`src/rtl/load_store_unit.sv`:
```
// Load/store unit: initiator side of a word-wide data memory.
// Performs byte/halfword extraction with sign/zero extension on loads,
// read-modify-write for SB/SH, and illegal-funct3 / misalignment / range checks.
module load_store_unit #(
    parameter int MEM_WORDS = 1024
) (
    input  logic        clock,
    input  logic        reset_n,
    input  logic        req_valid,
    output logic        req_ready,
    input  logic        req_write,
    input  logic [2:0]  req_funct3,
    input  logic [31:0] req_addr,
    input  logic [31:0] req_wdata,
    output logic        resp_valid,
    output logic [31:0] resp_rdata,
    output logic        resp_misaligned,
    output logic        resp_fault,
    output logic [31:0] Addr,
    output logic [31:0] WriteData,
    output logic        MemWrite,
    output logic        MemRead,
    input  logic [31:0] ReadData
);

    typedef enum logic [1:0] {
        S_IDLE = 2'd0,
        S_RD   = 2'd1,
        S_WR   = 2'd2,
        S_RESP = 2'd3
    } state_t;

    // First byte address past the end of memory (33 bits so it cannot wrap).
    localparam logic [32:0] ADDR_LIMIT = 33'(MEM_WORDS) * 33'd4;

    state_t      state_q;
    logic [31:0] addr_q;
    logic [31:0] wdata_q;
    logic [2:0]  funct3_q;
    logic        write_q;
    logic        resp_valid_q;
    logic [31:0] resp_rdata_q;
    logic        resp_mis_q;
    logic        resp_fault_q;
    logic        mem_read_q;
    logic        mem_write_q;
    logic [31:0] wdata_out_q;

    logic        illegal_d;
    logic        misaligned_d;
    logic        range_d;

    // Select the addressed lane of a memory word and extend it to 32 bits.
    function automatic logic [31:0] extend_load(input logic [31:0] word,
                                                input logic [2:0]  f3,
                                                input logic [1:0]  lo);
        logic [7:0]  b;
        logic [15:0] h;
        logic [31:0] r;
        case (lo)
            2'd0:    b = word[7:0];
            2'd1:    b = word[15:8];
            2'd2:    b = word[23:16];
            default: b = word[31:24];
        endcase
        h = lo[1] ? word[31:16] : word[15:0];
        case (f3)
            3'b000:  r = {{24{b[7]}}, b};
            3'b100:  r = {24'd0, b};
            3'b001:  r = {{16{h[15]}}, h};
            3'b101:  r = {16'd0, h};
            default: r = word;
        endcase
        return r;
    endfunction

    // Replace the addressed byte/half lane of the old word with store data.
    function automatic logic [31:0] merge_store(input logic [31:0] word,
                                                input logic [31:0] wd,
                                                input logic [2:0]  f3,
                                                input logic [1:0]  lo);
        logic [31:0] r;
        r = word;
        if (f3[1:0] == 2'b00) begin
            case (lo)
                2'd0:    r[7:0]   = wd[7:0];
                2'd1:    r[15:8]  = wd[7:0];
                2'd2:    r[23:16] = wd[7:0];
                default: r[31:24] = wd[7:0];
            endcase
        end else if (f3[1:0] == 2'b01) begin
            if (lo[1]) begin
                r[31:16] = wd[15:0];
            end else begin
                r[15:0] = wd[15:0];
            end
        end else begin
            r = wd;
        end
        return r;
    endfunction

    // Classify the incoming request; priority is applied where these are consumed.
    always_comb begin
        illegal_d    = 1'b0;
        misaligned_d = 1'b0;
        range_d      = 1'b0;
        if (req_write) begin
            illegal_d = req_funct3[2] | (req_funct3[1:0] == 2'b11);
        end else begin
            illegal_d = (req_funct3 == 3'b011) || (req_funct3 == 3'b110) ||
                        (req_funct3 == 3'b111);
        end
        if (req_funct3[1:0] == 2'b01) begin
            misaligned_d = req_addr[0];
        end else if (req_funct3[1:0] == 2'b10) begin
            misaligned_d = (req_addr[1:0] != 2'b00);
        end else begin
            misaligned_d = 1'b0;
        end
        range_d = ({1'b0, req_addr} >= ADDR_LIMIT);
    end

    // Request FSM with all memory-port and response outputs registered.
    always_ff @(posedge clock or negedge reset_n) begin
        if (!reset_n) begin
            state_q      <= S_IDLE;
            addr_q       <= 32'd0;
            wdata_q      <= 32'd0;
            funct3_q     <= 3'd0;
            write_q      <= 1'b0;
            resp_valid_q <= 1'b0;
            resp_rdata_q <= 32'd0;
            resp_mis_q   <= 1'b0;
            resp_fault_q <= 1'b0;
            mem_read_q   <= 1'b0;
            mem_write_q  <= 1'b0;
            wdata_out_q  <= 32'd0;
        end else begin
            // Pulses and strobes default low; only the transitions below raise them.
            resp_valid_q <= 1'b0;
            resp_rdata_q <= 32'd0;
            resp_mis_q   <= 1'b0;
            resp_fault_q <= 1'b0;
            mem_read_q   <= 1'b0;
            mem_write_q  <= 1'b0;
            wdata_out_q  <= 32'd0;
            case (state_q)
                S_IDLE: begin
                    if (req_valid) begin
                        addr_q   <= req_addr;
                        wdata_q  <= req_wdata;
                        funct3_q <= req_funct3;
                        write_q  <= req_write;
                        if (illegal_d || range_d) begin
                            // Illegal funct3 wins over misalignment; range is checked last
                            // but also reports through the fault flag.
                            resp_fault_q <= illegal_d | ~misaligned_d;
                            resp_mis_q   <= ~illegal_d & misaligned_d;
                            resp_valid_q <= 1'b1;
                            state_q      <= S_RESP;
                        end else if (misaligned_d) begin
                            resp_mis_q   <= 1'b1;
                            resp_valid_q <= 1'b1;
                            state_q      <= S_RESP;
                        end else if (req_write && (req_funct3[1:0] == 2'b10)) begin
                            mem_write_q  <= 1'b1;
                            wdata_out_q  <= req_wdata;
                            state_q      <= S_WR;
                        end else begin
                            mem_read_q   <= 1'b1;
                            state_q      <= S_RD;
                        end
                    end else begin
                        state_q <= S_IDLE;
                    end
                end
                S_RD: begin
                    // The memory word is consumed directly at the end of the read cycle.
                    if (write_q) begin
                        mem_write_q  <= 1'b1;
                        wdata_out_q  <= merge_store(ReadData, wdata_q, funct3_q, addr_q[1:0]);
                        state_q      <= S_WR;
                    end else begin
                        resp_valid_q <= 1'b1;
                        resp_rdata_q <= extend_load(ReadData, funct3_q, addr_q[1:0]);
                        state_q      <= S_RESP;
                    end
                end
                S_WR: begin
                    resp_valid_q <= 1'b1;
                    state_q      <= S_RESP;
                end
                S_RESP: begin
                    state_q <= S_IDLE;
                end
                default: begin
                    state_q <= S_IDLE;
                end
            endcase
        end
    end

    assign req_ready       = (state_q == S_IDLE);
    assign resp_valid      = resp_valid_q;
    assign resp_rdata      = resp_rdata_q;
    assign resp_misaligned = resp_mis_q;
    assign resp_fault      = resp_fault_q;
    assign Addr            = {addr_q[31:2], 2'b00};
    assign WriteData       = wdata_out_q;
    assign MemWrite        = mem_write_q;
    assign MemRead         = mem_read_q;

endmodule

```
`config.mk`:
```
export PLATFORM = asap7
export DESIGN_NAME = load_store_unit
export DESIGN_NICKNAME = d
export VERILOG_FILES = /design/src/rtl/load_store_unit.sv
export SDC_FILE = /design/constraint.sdc
export NUM_CORES = 1
export LEC_CHECK = 0
export ABC_AREA = 1
export CAP_MARGIN = 10
export CELL_PAD_IN_SITES_DETAIL_PLACEMENT = 1
export CELL_PAD_IN_SITES_GLOBAL_PLACEMENT = 2
export CORE_ASPECT_RATIO = 0.75
export CORE_UTILIZATION = 30
export CORNER = WC
export DETAILED_ROUTE_END_ITERATION = 10
export DONT_BUFFER_PORTS = 1
export PLACE_DENSITY = 0.72
export SLEW_MARGIN = 5
export SYNTH_ARGS = -nofsm -noshare
export SYNTH_HDL_FRONTEND = slang
export SYNTH_SLANG_ARGS = --single-unit
```
`constraint.sdc`:
```
# times in ps, capacitances in fF
create_clock -name clock -period 500 [get_ports clock]
set_input_delay 50 -clock clock [delete_from_list [all_inputs] [get_ports clock]]
set_output_delay 50 -clock clock [all_outputs]
set_load 5 [all_outputs]
```
`asap7_excerpts/config.mk`:
```
# Some lines of asap7/config.mk
# A value set with ?= is a default, which the design's own settings replace.
export DONT_USE_CELLS          = *x1p*_ASAP7* *xp*_ASAP7*
export DONT_USE_CELLS          += SDF* ICG*
export MIN_ROUTING_LAYER       ?= M2
export MIN_CLK_ROUTING_LAYER   ?= M4
export MAX_ROUTING_LAYER       ?= M7
```
`asap7_excerpts/tech.lef`:
```
# Some lines of asap7/lef/asap7_tech_1x_201209.lef
LAYER M1
  TYPE ROUTING ;
  DIRECTION VERTICAL ;
  PITCH 0.036 ;
  WIDTH 0.018 ;
END M1
LAYER M2
  TYPE ROUTING ;
  DIRECTION HORIZONTAL ;
  WIDTH 0.018 ;
  PITCH 0.045 0.036 ;
END M2
LAYER M3
  TYPE ROUTING ;
  DIRECTION VERTICAL ;
  PITCH 0.036 ;
  WIDTH 0.018 ;
END M3
LAYER M4
  TYPE ROUTING ;
  DIRECTION HORIZONTAL ;
  PITCH 0.048 ;
  WIDTH 0.024 ;
END M4
LAYER M5
  TYPE ROUTING ;
  DIRECTION VERTICAL ;
  PITCH 0.048 ;
  WIDTH 0.024 ;
END M5
LAYER M6
  TYPE ROUTING ;
  DIRECTION HORIZONTAL ;
  PITCH 0.064 ;
  WIDTH 0.032 ;
END M6
LAYER M7
  TYPE ROUTING ;
  DIRECTION VERTICAL ;
  PITCH 0.064 ;
  WIDTH 0.032 ;
  TYPE ROUTING ;
  DIRECTION VERTICAL ;
END M7
# Some lines of asap7/lef/asap7sc7p5t_28_R_1x_220121a.lef
SITE asap7sc7p5t
  CLASS CORE ;
  SIZE 0.054 BY 0.270 ;
END asap7sc7p5t
```
`asap7_excerpts/setRC.tcl`:
```
# Some lines of asap7/setRC.tcl
# Resistance in kohm and capacitance in fF, per um of wire. Final timing uses extracted values instead.
set_layer_rc -layer M2 -resistance 4.62311E-02 -capacitance 1.84542E-01
set_layer_rc -layer M3 -resistance 3.63251E-02 -capacitance 1.53955E-01
set_layer_rc -layer M4 -resistance 2.03083E-02 -capacitance 1.89434E-01
set_layer_rc -layer M5 -resistance 1.93005E-02 -capacitance 1.71593E-01
set_layer_rc -layer M6 -resistance 1.18619E-02 -capacitance 1.76146E-01
set_layer_rc -layer M7 -resistance 1.25311E-02 -capacitance 1.47030E-01
set_wire_rc -signal -resistance 3.23151E-02 -capacitance 1.73323E-01
set_wire_rc -clock -resistance 5.13971E-02 -capacitance 1.44549E-01
```
`asap7_excerpts/cells.lib`:
```
/* Parts of the Liberty data used for synthesis and timing (excerpt, values as in the source). It
   holds, for a selection of cell families, the type with the most total area after synthesis of run
   1. It also covers part of the worst setup path after layout of run 1. Some of that path's arcs
   have their delay table, in full. Units and nominal conditions, the same in each file, are given
   once. Everything else is left out. */
/* asap7/lib/NLDM/asap7sc7p5t_AO_RVT_SS_nldm_211120.lib.gz */
library (asap7sc7p5t_AO_RVT_SS_nldm_211120) {
  delay_model : table_lookup;
  capacitive_load_unit (1,ff);
  leakage_power_unit : "1pW";
  time_unit : "1ps";
  voltage_unit : "1V";
  nom_temperature : 100;
  nom_voltage : 0.63;
  operating_conditions (PVT_0P63V_100C) {
    process : 1;
    temperature : 100;
    voltage : 0.63;
  }
  cell (AO21x1_ASAP7_75t_R) {
    area : 0.08748;
    leakage_power () {
      value : 1595.57;
    }
    pin (Y) {
      direction : output;
      function : "(A1 * A2) + (B)";
    }
    pin (A1) {
      direction : input;
      capacitance : 0.514506;
    }
    pin (A2) {
      direction : input;
      capacitance : 0.528252;
    }
    pin (B) {
      direction : input;
      capacitance : 0.529141;
    }
  }
}
/* asap7/lib/NLDM/asap7sc7p5t_INVBUF_RVT_SS_nldm_220122.lib.gz */
library (asap7sc7p5t_INVBUF_RVT_SS_nldm_211120) {
  lu_table_template (delay_template_7x7_x1) {
    variable_1 : input_net_transition;
    variable_2 : total_output_net_capacitance;
  }
  cell (BUFx5_ASAP7_75t_R) {
    area : 0.11664;
    pin (Y) {
      direction : output;
      function : "A";
      timing () {
        related_pin : "A";
        timing_sense : positive_unate;
        timing_type : combinational;
        cell_fall (delay_template_7x7_x1) {
          index_1 ("5, 10, 20, 40, 80, 160, 320");
          index_2 ("2.88, 5.76, 11.52, 23.04, 46.08, 92.16, 184.32");
          values ( \
            "33.4945, 37.9218, 45.1187, 57.5431, 80.5742, 125.619, 215.286", \
            "35.1107, 39.5587, 46.786, 59.2075, 82.2489, 127.287, 216.998", \
            "38.6227, 43.0762, 50.3084, 62.7509, 85.7981, 130.853, 220.517", \
            "46.021, 50.4419, 57.6762, 70.1283, 93.1997, 138.243, 227.881", \
            "59.2103, 63.8142, 71.0839, 83.3676, 106.416, 151.456, 241.108", \
            "77.0526, 82.1227, 90.0061, 102.934, 126.181, 170.919, 260.514", \
            "100.507, 106.233, 115.04, 128.876, 152.679, 197.205, 287.159" \
          );
        }
      }
    }
    pin (A) {
      direction : input;
      capacitance : 0.587514;
    }
  }
  cell (INVx1_ASAP7_75t_R) {
    area : 0.04374;
    leakage_power () {
      value : 707.158;
    }
    pin (Y) {
      direction : output;
      function : "!A";
    }
    pin (A) {
      direction : input;
      capacitance : 0.578766;
    }
  }
}
/* asap7/lib/NLDM/asap7sc7p5t_OA_RVT_SS_nldm_211120.lib.gz */
library (asap7sc7p5t_OA_RVT_SS_nldm_211120) {
  cell (OAI21x1_ASAP7_75t_R) {
    area : 0.11664;
    leakage_power () {
      value : 1909.21;
    }
    pin (Y) {
      direction : output;
      function : "(!A1 * !A2) + (!B)";
    }
    pin (A1) {
      direction : input;
      capacitance : 1.02824;
    }
    pin (A2) {
      direction : input;
      capacitance : 0.874367;
    }
    pin (B) {
      direction : input;
      capacitance : 1.16756;
    }
  }
}
/* asap7/lib/NLDM/asap7sc7p5t_SEQ_RVT_SS_nldm_220123.lib */
library (asap7sc7p5t_SEQ_RVT_SS_nldm_220123) {
  lu_table_template (delay_template_7x7) {
    variable_1 : input_net_transition;
    variable_2 : total_output_net_capacitance;
  }
  cell (DFFASRHQNx1_ASAP7_75t_R) {
    area : 0.37908;
    leakage_power () {
      value : 4004.39;
    }
    pin (QN) {
      direction : output;
      function : "IQN";
      timing () {
        related_pin : "CLK";
        timing_sense : non_unate;
        timing_type : rising_edge;
        cell_fall (delay_template_7x7) {
          index_1 ("5, 10, 20, 40, 80, 160, 320");
          index_2 ("0.72, 1.44, 2.88, 5.76, 11.52, 23.04, 46.08");
          values ( \
            "80.3453, 89.6984, 103.894, 124.444, 157.11, 215.258, 327.35", \
            "82.1774, 91.5516, 105.75, 126.286, 158.988, 217.08, 329.112", \
            "85.879, 95.2297, 109.433, 129.978, 162.66, 220.817, 332.963", \
            "92.7843, 102.134, 116.347, 136.878, 169.595, 227.733, 339.94", \
            "103.8, 113.186, 127.4, 147.952, 180.674, 238.76, 350.848", \
            "119.48, 128.851, 143.06, 163.615, 196.357, 254.443, 366.515", \
            "141.763, 151.05, 165.217, 185.76, 218.484, 276.574, 388.898" \
          );
        }
      }
    }
    pin (CLK) {
      direction : input;
      capacitance : 0.433982;
    }
    pin (D) {
      direction : input;
      capacitance : 0.527811;
    }
    pin (RESETN) {
      direction : input;
      capacitance : 0.704025;
    }
    pin (SETN) {
      direction : input;
      capacitance : 1.02641;
    }
    ff (IQN,IQNN) {
      clear : "!SETN";
      clocked_on : "CLK";
      next_state : "!D";
      preset : "!RESETN";
    }
  }
}
/* asap7/lib/NLDM/asap7sc7p5t_SIMPLE_RVT_SS_nldm_211120.lib.gz */
library (asap7sc7p5t_SIMPLE_RVT_SS_nldm_211120) {
  cell (NOR2x1_ASAP7_75t_R) {
    area : 0.08748;
    leakage_power () {
      value : 1352.53;
    }
    pin (Y) {
      direction : output;
      function : "(!A * !B)";
    }
    pin (A) {
      direction : input;
      capacitance : 0.940205;
    }
    pin (B) {
      direction : input;
      capacitance : 0.955654;
    }
  }
}
```
Word level (Yosys, flattened, before mapping)
Cells that the tools add are included.
{"block": "totals", "inputBits": 103, "register_bits": 139, "word_cells": 94, "out_inout_bits": 102}
{"block": "op_classes", "n_eq_ne": 15, "reduce_logical": 11, "n_bitwise": 5, "order_cmp": 1, "mux": 50}
{"op": "2-to-1 mux 32 bit", "count": 9}
{"op": "one-hot mux 32 bit (4 select lines)", "count": 1}
{"op": "one-hot mux 32 bit (2 select lines)", "count": 1}
{"op": "2-to-1 mux 16 bit", "count": 3}
{"op": ">= comparator 32 x 13 -> 1 bit (second input constant)", "count": 1}
{"op": "2-to-1 mux 8 bit", "count": 4}
{"op": "2-to-1 mux 1 bit", "count": 24}
{"op": "one-hot mux 8 bit (3 select lines)", "count": 1}
{"op": "== test 3 bit (second input constant)", "count": 4}
{"op": "== test 2 bit (second input constant)", "count": 5}
{"op": "== test 2 x 1 -> 1 bit (second input constant)", "count": 4}
{"op": "2-to-1 mux 2 bit", "count": 4}
{"op": "one-hot mux 2 bit (4 select lines)", "count": 1}
{"op": "zero test 2 bit", "count": 3}
{"op": "== test 3 x 1 -> 1 bit (second input constant)", "count": 1}
{"op": "== test 3 x 2 -> 1 bit (second input constant)", "count": 1}
{"op": "zero test 3 bit", "count": 1}
{"op": "logical OR 1 bit", "count": 3}
{"op": "one-hot mux 1 bit (3 select lines)", "count": 1}
{"op": "OR reduction 3 bit", "count": 1}
{"op": "NOT 1 bit", "count": 2}
{"op": "OR 1 bit", "count": 2}
{"op": "one-hot mux 1 bit (2 select lines)", "count": 1}
{"op": "AND reduction 2 bit", "count": 1}
{"op": "3 further kinds", "count": 3}

Logic depth before layout (Yosys ltp)
Gate-level depths: netlist of run 1.
{"block": "depth", "ltp_word": 9, "ltp_mapped": 8, "ltp_nobuf": 7}

Least setup slack after synthesis of run 1
OpenSTA, ideal clock, no wires.
{"block": "synth_timing", "kind": "flip-flop to flip-flop", "start": "reg funct3_q[1]", "end": "reg wdata_out_q[2] (netlist: WriteData[2])", "period_less_slack_ps": 396.2, "t_arrival_ps": 358.9, "n_path_buf": 2, "setup_time_ps": 37.3, "required_time_ps": 462.7, "stages_incl_launch_ff": 8, "path_slack_ps": 103.8, "path_cell_list": "DFFASRHQNx1 BUFx3 NAND2x1 NOR2x2 BUFx3 AOI22x1 OAI21x1 OAI21x1"}
{"block": "synth_via", "elab_chain_len": 5, "elab_cells_between_ends": 6, "classes_between": "eq/ne: 1; mux: 4; reduce/logical: 1"}
{"item": "start: declaration", "line": "39", "source": "logic [2:0] funct3_q;"}
{"item": "start signal: assignment", "line": "153", "source": "funct3_q <= req_funct3;"}
{"item": "== test 2 x 1 -> 1 bit", "line": "91", "source": "end else if (f3[1:0] == 2'b01) begin"}
{"item": "2-to-1 mux 32 bit", "line": "91"}
{"item": "2-to-1 mux 32 bit (*)", "line": "84", "source": "if (f3[1:0] == 2'b00) begin"}
{"item": "2-to-1 mux 32 bit (*)", "line": "180", "source": "if (write_q) begin"}
{"item": "one-hot mux 32 bit (2 select lines) (*)", "line": "148", "source": "case (state_q)"}
{"item": "end signal: assignment", "line": "168", "source": "wdata_out_q <= req_wdata;"}
{"item": "end signal: assignment", "line": "182", "source": "wdata_out_q <= merge_store(ReadData, wdata_q, funct3_q, addr_q[1:0]);"}
{"item": "end: declaration", "line": "47", "source": "logic [31:0] wdata_out_q;"}
Every way passes the cells marked *; elsewhere a longest branch is shown, timed or not.
A chain may end at the register's enable or synchronous reset.

Final worst setup path of run 1
{"block": "layout_timing", "start": "reg addr_q[1]", "end": "reg resp_rdata_q[23] (netlist: resp_rdata[23])"}
{"block": "layout_via", "elab_chain_len": 5, "elab_cells_between_ends": 8, "classes_between": "eq/ne: 2; mux: 5; reduce/logical: 1"}
{"item": "start: declaration", "line": "37", "source": "logic [31:0] addr_q;"}
{"item": "start signal: assignment", "line": "151", "source": "addr_q <= req_addr;"}
{"item": "== test 2 bit (tied with other cells)", "line": "60", "source": "case (lo)"}
{"item": "one-hot mux 8 bit (3 select lines)", "line": "60"}
{"item": "one-hot mux 32 bit (4 select lines) (*)", "line": "67", "source": "case (f3)"}
{"item": "2-to-1 mux 32 bit (*)", "line": "180"}
{"item": "2-to-1 mux 32 bit (*)", "line": "148"}
{"item": "end signal: assignment", "line": "186", "source": "resp_rdata_q <= extend_load(ReadData, funct3_q, addr_q[1:0]);"}
{"item": "end: declaration", "line": "42", "source": "logic [31:0] resp_rdata_q;"}
Marked as above.

The excerpt's cells in the synthesized netlist of run 1
{"lib_cell": "DFFASRHQNx1", "count": 139, "area_um2": 52.692}
{"lib_cell": "OAI21x1", "count": 92, "area_um2": 10.731}
{"lib_cell": "AO21x1", "count": 92, "area_um2": 8.048}
{"lib_cell": "NOR2x1", "count": 91, "area_um2": 7.961}
{"lib_cell": "INVx1", "count": 174, "area_um2": 7.611}
{"lib_cell": "other types (31)", "count": 347, "area_um2": 35.342}
{"lib_cell": "all cells", "count": 935, "area_um2": 122.385}

Slew, load and delay along the final worst setup path of run 1
Extracted parasitics: loads include the wires, and delays are computed at the effective capacitance, not at the whole load.
{"block": "layout_launch", "kind": "flip-flop to flip-flop", "launch_clock_arrival_ps": 114.3}
{"lib_cell": "DFFASRHQNx1", "pins": "CLK to QN", "edges": "rise to fall", "wire_delay_in_ps": 0.0, "input_slew_ps": 18.5, "fanout": 6, "load_cap_fF": 4.43, "cell_delay_ps": 119.7}
{"lib_cell": "BUFx5", "pins": "A to Y", "edges": "fall to fall", "wire_delay_in_ps": 0.6, "input_slew_ps": 78.0, "fanout": 24, "load_cap_fF": 23.56, "cell_delay_ps": 79.7}
{"lib_cell": "NOR2x2", "pins": "A to Y", "edges": "fall to rise", "wire_delay_in_ps": 5.8, "input_slew_ps": 66.5, "fanout": 10, "load_cap_fF": 7.55, "cell_delay_ps": 48.3}
{"lib_cell": "OAI22x1", "pins": "B2 to Y", "edges": "rise to fall", "wire_delay_in_ps": 0.4, "input_slew_ps": 70.1, "fanout": 1, "load_cap_fF": 1.18, "cell_delay_ps": 28.4}
{"lib_cell": "AOI21x1", "pins": "A2 to Y", "edges": "fall to rise", "wire_delay_in_ps": 0.1, "input_slew_ps": 35.8, "fanout": 3, "load_cap_fF": 2.96, "cell_delay_ps": 37.0}
{"lib_cell": "OAI21x1", "pins": "A2 to Y", "edges": "rise to fall", "wire_delay_in_ps": 0.4, "input_slew_ps": 60.3, "fanout": 1, "load_cap_fF": 0.65, "cell_delay_ps": 21.4}
{"lib_cell": "BUFx3", "pins": "A to Y", "edges": "fall to fall", "wire_delay_in_ps": 0.0, "input_slew_ps": 27.7, "fanout": 16, "load_cap_fF": 18.25, "cell_delay_ps": 60.6}
{"lib_cell": "AOI21x1", "pins": "A2 to Y", "edges": "fall to rise", "wire_delay_in_ps": 5.4, "input_slew_ps": 74.6, "fanout": 1, "load_cap_fF": 0.69, "cell_delay_ps": 27.3}
{"block": "layout_path_end", "t_arrival_ps": 549.3, "required_time_ps": 574.7, "path_slack_ps": 25.4}

==> results of run 1 <==
==> stage by stage <==
| stage | hold WS [ps] | area, um^2 | cells | utilization [%] |
|---|---|---|---|---|
| floorplan | 21.8 | 128 | 1074 | - |
| global placement | 27.2 | 127 | 1135 | 31.7 |
| detailed placement | 27.0 | 127 | 1135 | 31.7 |
| CTS | -11.8 | 152 | 1401 | 37.8 |
| global route | 0.480 | 154 | 1417 | 38.2 |
| finish | 2.29 | 154 | 1417 | 38.2 |
==> worst max-delay path, cell delays in order, from the launching register on <==
cell and delay (ps):
DFFASRHQNx1 120, BUFx5 80, NOR2x2 48, OAI22x1 28, AOI21x1 37, OAI21x1 21
BUFx3 61, AOI21x1 27
==> metal layers <==
metal / vias up / track usage (%) / part of all wire, %
M4: 158 / 3.85 / 9.7
M7: - / 0 / 0
M2: 5551 / 21.7 / 40
M1: 3502 / - / -
M5: 0 / 2.82 / 4.4
M3: 614 / 17.0 / 45
M6: 0 / 0 / 0
==> kinds of logic (layout without fill, tap and decap cells) <==
kind of cell              after synthesis  count (layout)  share of synthesized area [%]
AOI/OAI and AO/OA                     317             317                           28.9
and+or+nand+nor                       203             203                           15.2
DFF                                   139             139                           43.1
other                                   2             141                         0.0715
buffers and inverters                 273             488                           12.6
xor gates and xnor gates                1               1                          0.131
==> cells in the mapped netlist, types with 3 or more instances <==
library cell,number,share of area (%)
INVx1,174,6.2
DFFASRHQNx1,139,43
AO21x1,92,6.6
OAI21x1,92,8.8
NOR2x1,91,6.5
BUFx2,74,4.4
NAND2x1,53,3.8
OA21x2,44,3.7
AOI21x1,37,3.5
AND3x1,35,2.5
AOI22x1,20,2.4
OAI22x1,14,1.7
BUFx3,12,0.86
AND2x2,11,0.79
AOI211x1,7,1.0
BUFx6f,6,0.71
INVx2,4,0.19
AO22x1,3,0.32
AO32x1,3,0.29
AOI221x1,3,0.50
NOR3x1,3,0.39
==> repair_timing <==
item / in CTS / in global routing
endpoints found under the hold margin: 275 / 61
setup buffers: 0 / 4
endpoints found under the setup margin: 1 / 22
hold buffers: 234 / 10
==> cell type report <==
type,instances,area [um^2],share of cell area [%]
Clock buffer,29,7.01,4.56
Clock inverter,3,0.248,0.161
Inverter,180,8.05,5.24
Multi-Input combinational cell,521,54.3,35.3
Sequential cell,139,52.7,34.3
Tap cell,128,3.73,2.43
Tie cell,141,6.17,4.01
Timing Repair Buffer,276,21.5,14.0
==> sequential cells by signal, summed over array words and instances, names as in the netlist <==
name	flops
resp_rdata	32
resp_fault	1
WriteData	32
MemRead	1
funct3_q	3
resp_misaligned	1
MemWrite	1
resp_valid	1
addr_q	32
state_q	2
wdata_q	32
write_q	1
==> final timing paths <==
| path | from | to | slack [ps] | cells past startpoint |
|---|---|---|---|---|
| min in group asynchronous | reset_n | resp_rdata[11] | 14 | 4 |
| max in group asynchronous | reset_n | resp_fault | 289 | 6 |
| worst min register to register | wdata_q[16] | wdata_q[16] | 86 | 1 |
| worst max-delay path | addr_q[1] | resp_rdata[23] | 25 | 7 |
| worst max register to register | addr_q[1] | resp_rdata[23] | 25 | 7 |
| worst min-delay path | ReadData[19] | resp_rdata[19] | 2 | 4 |
==> report_power, final <==
group | internal [uW] | total [uW] | switching, uW
clock | 230 | 347 | 116
combinational | 319 | 831 | 511
sequential | 352 | 439 | 86.2
total | 902 | 1620 | 714
==> impl_metrics.py, run 1 <==
metrics = {
    "run_status": {
        "outcome": "finished, final reports clean",
    },
    "floorplan": {
        "die_x_um": 25.3,
        "ios": 205,
        "num_rows": 64,
        "initial_core_util_pct": 30.4,
        "die-area_um2": 494,
        "core_um2": 402,
        "die_h_um": 19.5,
    },
    "clock_tree": {
        "root_buffer": "BUFx8",
        "numCtsBuffers": 17,
        "clockBufferDepth": 2,
        "tritoncts": "built",
        "clock_latency_ps": 120,
        "clock_sinks": 139,
        "clk_pin_slew_worst_paths_ps": 19,
        "ctsHtreeMaxLevel": 4,
    },
    "routing": {
        "routed_via_density": 6.93,
        "wl_m3_um": 1690,
        "drt_wl_total_um": 3720,
        "route.m4.wl_um": 361,
        "drc_errors": 0,
        "drt-initial-drc-count": 225,
        "m2_length_um": 1510,
        "route.vias.total": 9825,
        "wire_per_inst_um": 2.62,
        "drtPass1Iterations": 4,
        "antenna_left": 0,
    },
    "logic_synthesis": {
        "netlist_area_um2": 122,
        "ys_async_sr_fraction_pct": 100,
        "syn_inst": 935,
        "synth.avg_cell_area_um2": 0.131,
        "synth_warnings": 1,
        "netlist-cell-type-count": 36,
        "seq_area_frac_synth_pct": 43.1,
        "yosys_most_used_dff": "DFFASRHQNx1",
        "ys_ff_latch": 139,
    },
    "timing": {
        "finalHoldViolations": 0,
        "rsz0062_at_grt": "no",
        "timing.slew.headroom_pct": 41.8,
        "slew_violations": 0,
        "clock.fmax_mhz": 2110,
        "tightest_slew_ps": 186,
        "layout_setup_ws_ps": 25.4,
        "fin_crit_ps": 475,
        "fin_skew_ps": 10.5,
        "finalSetupViolations": 0,
        "setup_tns_ps": 0,
        "min_period_over_period_pct": 94.9,
    },
    "layout": {
        "final_cell_mix": "BUFx2, INVx1, DFFASRHQNx1, TIEHIx1",
        "nets": 1379,
        "synthToLayoutAreaGrowth_pct": 25.6,
        "num_antenna_cells": 0,
        "layout_commonest_cell": "BUFx2",
        "drive_above_1_share_pct": 29.3,
        "fill_cells": 2529,
    },
    "worst_setup_path": {
        "arrival_ps": 549,
        "critPathKind": "flip-flop to flip-flop",
        "crit_fanout": 24,
        "crit_path_end_kind": "flip-flop",
        "required_ps": 575,
        "cp-start-kind": "flip-flop",
    },
    "grt": {
        "grt_usage_pct": 9.20,
        "grt_max_degree": 140,
        "grt_overflow_total": 0,
        "grt_pass1_vias": 9188,
        "grt_pass1_wl_um": 5480,
    },
    "pwr": {
        "vdd_ir_drop_max_uv": 3670,
        "power.total_uw": 1620,
        "p_leak_uw": 1.53,
        "p_per_area_nw_per_um2": 10500,
    },
    "place": {
        "port_buffers": 0,
        "dpl_worst_slack_ps": 8.67,
        "gp_congestion": 0.585,
        "dpl.hpwl_um": 2630,
    },
    "run": {
        "drv_cap": 0,
    },
    "hold_path": {
        "hold_path.class": "input port to flip-flop",
    },
}
Note: power is estimated with default switching activity, not from simulation.
==> run 2: changes to the inputs <==
--- a/config.mk
+++ b/config.mk
@@ -16,5 +16,5 @@
 export DONT_BUFFER_PORTS = 1
 export PLACE_DENSITY = 0.72
-export SLEW_MARGIN = 5
+export SLEW_MARGIN = 20
 export SYNTH_ARGS = -nofsm -noshare
 export SYNTH_HDL_FRONTEND = slang
==> constraint.sdc (replaced) <==
# times in ps, capacitances in fF
create_clock -name clock -period 500 [get_ports clock]
set_input_delay 25 -clock clock [delete_from_list [all_inputs] [get_ports clock]]
set_output_delay 25 -clock clock [all_outputs]
set_load 5 [all_outputs]
==> impl_metrics.py, run 2 (synthesis results as in run 1) <==
metrics = {
    "run_status": {
        "outcome": "finished with violations",
        "violations": "negative hold slack",
    },
    "hold_path": {
        "hold_path.class": "input port to flip-flop",
        "hold_path_end": "wdata_q[18]",
        "hold_start": "req_wdata[18]",
        "min_path_cells": 5,
    },
    "pwr": {
        "p_leak_uw": 1.67,
        "p_int_uw": 919,
        "p_seq_share_pct": 26.6,
        "pwr-share-comb_pct": 52.4,
        "power_switching_uw": 732,
        "power.total_uw": 1650,
        "vdd_ir_drop_max_uv": 3270,
        "clockPowerShare_pct": 21.0,
        "power.share.switching_pct": 44.3,
        "p_per_area_nw_per_um2": 10200,
    },
    "clock_tree": {
        "numCtsBuffers": 17,
        "clk_pin_slew_worst_paths_ps": 19,
        "tritoncts": "built",
        "ctsHtreeMaxLevel": 4,
        "root_buffer": "BUFx8",
        "clockBufferDepth": 2,
        "clock_latency_ps": 116,
        "clock_sinks": 139,
    },
    "floorplan": {
        "die-area_um2": 494,
        "initial_core_util_pct": 30.4,
        "die_h_um": 19.5,
        "ios": 205,
        "core_um2": 402,
        "die_x_um": 25.3,
        "num_rows": 64,
    },
    "timing": {
        "clock.fmax_mhz": 2090,
        "whs_ps": -0.392,
        "layout_setup_ws_ps": 21.5,
        "finalSetupViolations": 0,
        "setup_tns_ps": 0,
        "fin_crit_ps": 479,
        "fin_skew_ps": 9.55,
        "rsz0062_at_grt": "no",
        "min_period_over_period_pct": 95.7,
        "timing.slew.headroom_pct": 37.2,
        "finalHoldViolations": 1,
        "slew_violations": 0,
        "tightest_slew_ps": 201,
    },
    "layout": {
        "multi_input_area_um2": 54.2,
        "drive_above_1_share_pct": 35.2,
        "layout_commonest_cell": "BUFx2",
        "fill_cells": 2581,
        "regArea_um2": 52.7,
        "num_antenna_cells": 0,
        "synthToLayoutAreaGrowth_pct": 32.8,
        "final_cells": 1535,
        "design_area_um2": 163,
        "final_cell_mix": "BUFx2, INVx1, DFFASRHQNx1, TIEHIx1",
        "nets": 1497,
    },
    "routing": {
        "drc_errors": 0,
        "route.vias.total": 10300,
        "antenna_left": 0,
        "drt_wl_total_um": 3890,
        "drtPass1Iterations": 4,
        "wire_per_inst_um": 2.53,
        "routed_via_density": 6.71,
        "drt-initial-drc-count": 150,
    },
    "grt": {
        "grt_usage_pct": 9.12,
        "grt_pass1_vias": 9240,
        "grt_max_degree": 97,
        "grt_overflow_total": 0,
        "grt_pass1_wl_um": 5450,
    },
    "place": {
        "port_buffers": 0,
        "dpl.hpwl_um": 2650,
        "gp_congestion": 0.583,
        "dp_cells": 1135,
        "dpl_worst_slack_ps": 8.78,
        "placed_cell_area_um2": 128,
    },
    "worst_setup_path": {
        "critPathKind": "flip-flop to flip-flop",
        "required_ps": 579,
        "r2r_slack_ps": 21,
        "r2r_end": "resp_rdata[4]",
        "setup.worst_path.start": "funct3_q[1]",
        "r2r_start": "funct3_q[1]",
        "crit_fanout": 25,
        "arrival_ps": 558,
        "rr_worst_depth": 7,
        "cp-start-kind": "flip-flop",
        "crit_path_end_kind": "flip-flop",
    },
    "run": {
        "drv_cap": 0,
    },
}
## run 2: changes by cell type in the layout (fill, tap and decap cells not counted), sizes merged
cell / before / now
INV: 183 / 187
BUF: 305 / 419
## run 2: through the flow
| step | utilization (%) | hold slack (ps) |
|---|---|---|
| 2_1_floorplan | - | -3.25 |
| 3_3_place_gp | 31.7 | 2.41 |
| 3_5_place_dp | 31.7 | 3.39 |
| 4_1_cts | 37.8 | -60.1 |
| 5_1_grt | 40.4 | 1.15 |
| 6_report | 40.4 | -0.392 |
## run 2: what timing repair did
item / CTS / global route
hold buffers: 235 / 128
hold endpoints to repair: 277 / 82
setup endpoints to repair: 0 / 23
setup buffers: 0 / 3
## run 2: final cells by class
| type | instances | share of cell area [%] |
|---|---|---|
| Tie cell | 141 | 3.79 |
| Sequential cell | 139 | 32.4 |
| Inverter | 180 | 4.95 |
| Clock buffer | 25 | 4.07 |
| Clock inverter | 7 | 0.377 |
| Multi-Input combinational cell | 521 | 33.4 |
| Timing Repair Buffer | 394 | 18.7 |
| Tap cell | 128 | 2.30 |
## run 2: routing by layer
metal / up-vias / wire length [um] / GRT usage [%]
M1: 3738 / - / -
M2: 5774 / 1560 / 21.6
M3: 613 / 1800 / 16.6
M4: 175 / 351 / 3.79
M7: - / 0 / 0
M6: 0 / 0 / 0
M5: 0 / 175 / 3.05
## run 2: power groups by stage
stage                     clock network, uW  registers, uW  logic, uW
after floorplan                           0            411        706
after global placement                    0            443        723
after detailed placement                  0            444        728
after CTS                               351            440        834
after global routing                    361            446        907
final                                   347            440        866
## run 2: worst max-delay path: stages (launching register included)
cell and delay (ps):
DFFASRHQNx1 132, INVx3 28, BUFx6f 42, BUFx2 110, AOI22x1 33, BUFx2 40, AOI21x1 17, BUFx2 31
## run 2: how the worst max path moves through the flow
stage and endpoint:
2_1_floorplan WriteData[2], 3_3_place_gp resp_rdata[30], 3_5_place_dp resp_rdata[21], 4_1_cts resp_rdata[21]
5_1_grt resp_rdata[6], 6_report resp_rdata[4]
==> run 3: changes to the inputs <==
CORE_MARGIN = 2   (was not set)
clock period = 515 ps   (was 500 ps; I/O delays follow)
==> impl_metrics.py, run 3 (synthesis results as in run 1) <==
metrics = {
    "routing": {
        "routed_via_density": 6.69,
        "route.vias.total": 10200,
        "drt_wl_total_um": 4060,
        "drt-initial-drc-count": 249,
        "drtPass1Iterations": 5,
        "wire_per_inst_um": 2.66,
        "drc_errors": 0,
        "antenna_left": 0,
    },
    "clock_tree": {
        "clock_latency_ps": 115,
        "clockBufferDepth": 2,
        "root_buffer": "BUFx8",
        "tritoncts": "built",
        "clock_sinks": 139,
        "numCtsBuffers": 17,
        "clk_pin_slew_worst_paths_ps": 19,
        "ctsHtreeMaxLevel": 4,
    },
    "timing": {
        "rsz0062_at_grt": "no",
        "fin_skew_ps": 8.26,
        "tightest_slew_ps": 208,
        "finalHoldViolations": 0,
        "finalSetupViolations": 0,
        "setup_tns_ps": 0,
        "clock.fmax_mhz": 2030,
        "fin_crit_ps": 493,
        "timing.slew.headroom_pct": 35.0,
        "slew_violations": 0,
        "min_period_over_period_pct": 95.7,
    },
    "worst_setup_path": {
        "arrival_ps": 573,
        "crit_path_end_kind": "flip-flop",
        "cp-start-kind": "flip-flop",
        "crit_fanout": 19,
        "critPathKind": "flip-flop to flip-flop",
        "required_ps": 595,
    },
    "layout": {
        "final_cell_mix": "BUFx2, INVx1, DFFASRHQNx1, TIEHIx1",
        "num_antenna_cells": 0,
        "final_cells": 1527,
        "synthToLayoutAreaGrowth_pct": 32.2,
        "layout_commonest_cell": "BUFx2",
        "nets": 1491,
        "fill_cells": 2610,
        "drive_above_1_share_pct": 34.8,
    },
    "grt": {
        "grt_pass1_wl_um": 5560,
        "grt_usage_pct": 7.89,
        "grt_overflow_total": 0,
        "grt_max_degree": 108,
        "grt_pass1_vias": 9121,
    },
    "floorplan": {
        "die-area_um2": 587,
        "core_um2": 401,
        "die_x_um": 27.3,
        "num_rows": 64,
        "die_h_um": 21.5,
        "initial_core_util_pct": 30.5,
        "ios": 205,
    },
    "hold_path": {
        "hold_path.class": "input port to flip-flop",
    },
    "place": {
        "port_buffers": 0,
        "dp_cells": 1131,
        "dpl.hpwl_um": 2860,
        "gp_congestion": 0.568,
    },
    "pwr": {
        "vdd_ir_drop_max_uv": 3000,
        "p_per_area_nw_per_um2": 9830,
        "p_leak_uw": 1.67,
    },
    "run_status": {
        "outcome": "finished, final reports clean",
    },
    "run": {
        "drv_cap": 0,
    },
}
==> run 3: layer usage <==
layer	global-route usage (%)	vias up	wire length, um
M1	-	3724	-
M2	17.9	5744	1590
M3	14.5	554	1890
M4	3.48	182	346
M5	2.96	4	232
M6	0	0	0
M7	0	-	0
==> run 3: report_power, final <==
| group | switching [uW] | total, uW | internal [uW] | leakage [uW] |
|---|---|---|---|---|
| clock | 117 | 326 | 209 | 0.147 |
| combinational | 510 | 841 | 330 | 1.23 |
| sequential | 82.0 | 424 | 342 | 0.291 |
==> run 3: repair_timing <==
item / in CTS / in global routing
hold endpoints to repair: 277 / 94
hold buffers: 235 / 127
endpoints found under the setup margin: 0 / 8
setup buffers: 0 / 0
==> run 3: path summary, 6_finish.rpt <==
kind	start	to	slack, ps	depth (start not counted)
max	funct3_q[1]	resp_rdata[7]	22	9
min	req_addr[29]	state_q[0]	2	6
max reg2reg	funct3_q[1]	resp_rdata[7]	22	9
min reg2reg	wdata_q[21]	wdata_q[21]	85	1
max in group asynchronous	reset_n	addr_q[21]	331	8
min in group asynchronous	reset_n	resp_rdata[12]	6	5
==> run 3: worst max-delay path: stages, from the launching register on <==
cell         delay, ps
DFFASRHQNx1        129
INVx3               37
NOR2x1              47
INVx5               60
AND3x1              53
BUFx2               29
AOI21x1             12
BUFx2               38
AOI21x1             17
BUFx2               30
==> run 3: final cells by class <==
type                       instances  area, um^2  share of cell area, %
multi-input combinational        521        54.2                   33.5
inverter                         180        8.09                   5.00
tap                              128        3.73                   2.31
clock buffer                      22        6.27                   3.87
tie                              141        6.17                   3.81
clock inverter                     8       0.700                  0.433
timing repair buffer             388        30.0                   18.5
sequential                       139        52.7                   32.6
==> run 3: per-stage QoR <==
stage	hold WS, ps	power, uW	instance area [um^2]	utilization [%]	worst slack (ps)
after floorplan	-2.50	1080	128	-	119
after global placement	8.79	1130	127	31.6	33.4
after detailed placement	8.31	1130	127	31.7	23.8
after CTS	-60.0	1570	151	37.7	7.34
after global routing	0.0740	1660	162	40.3	5.45
final	2.29	1590	162	40.3	21.9
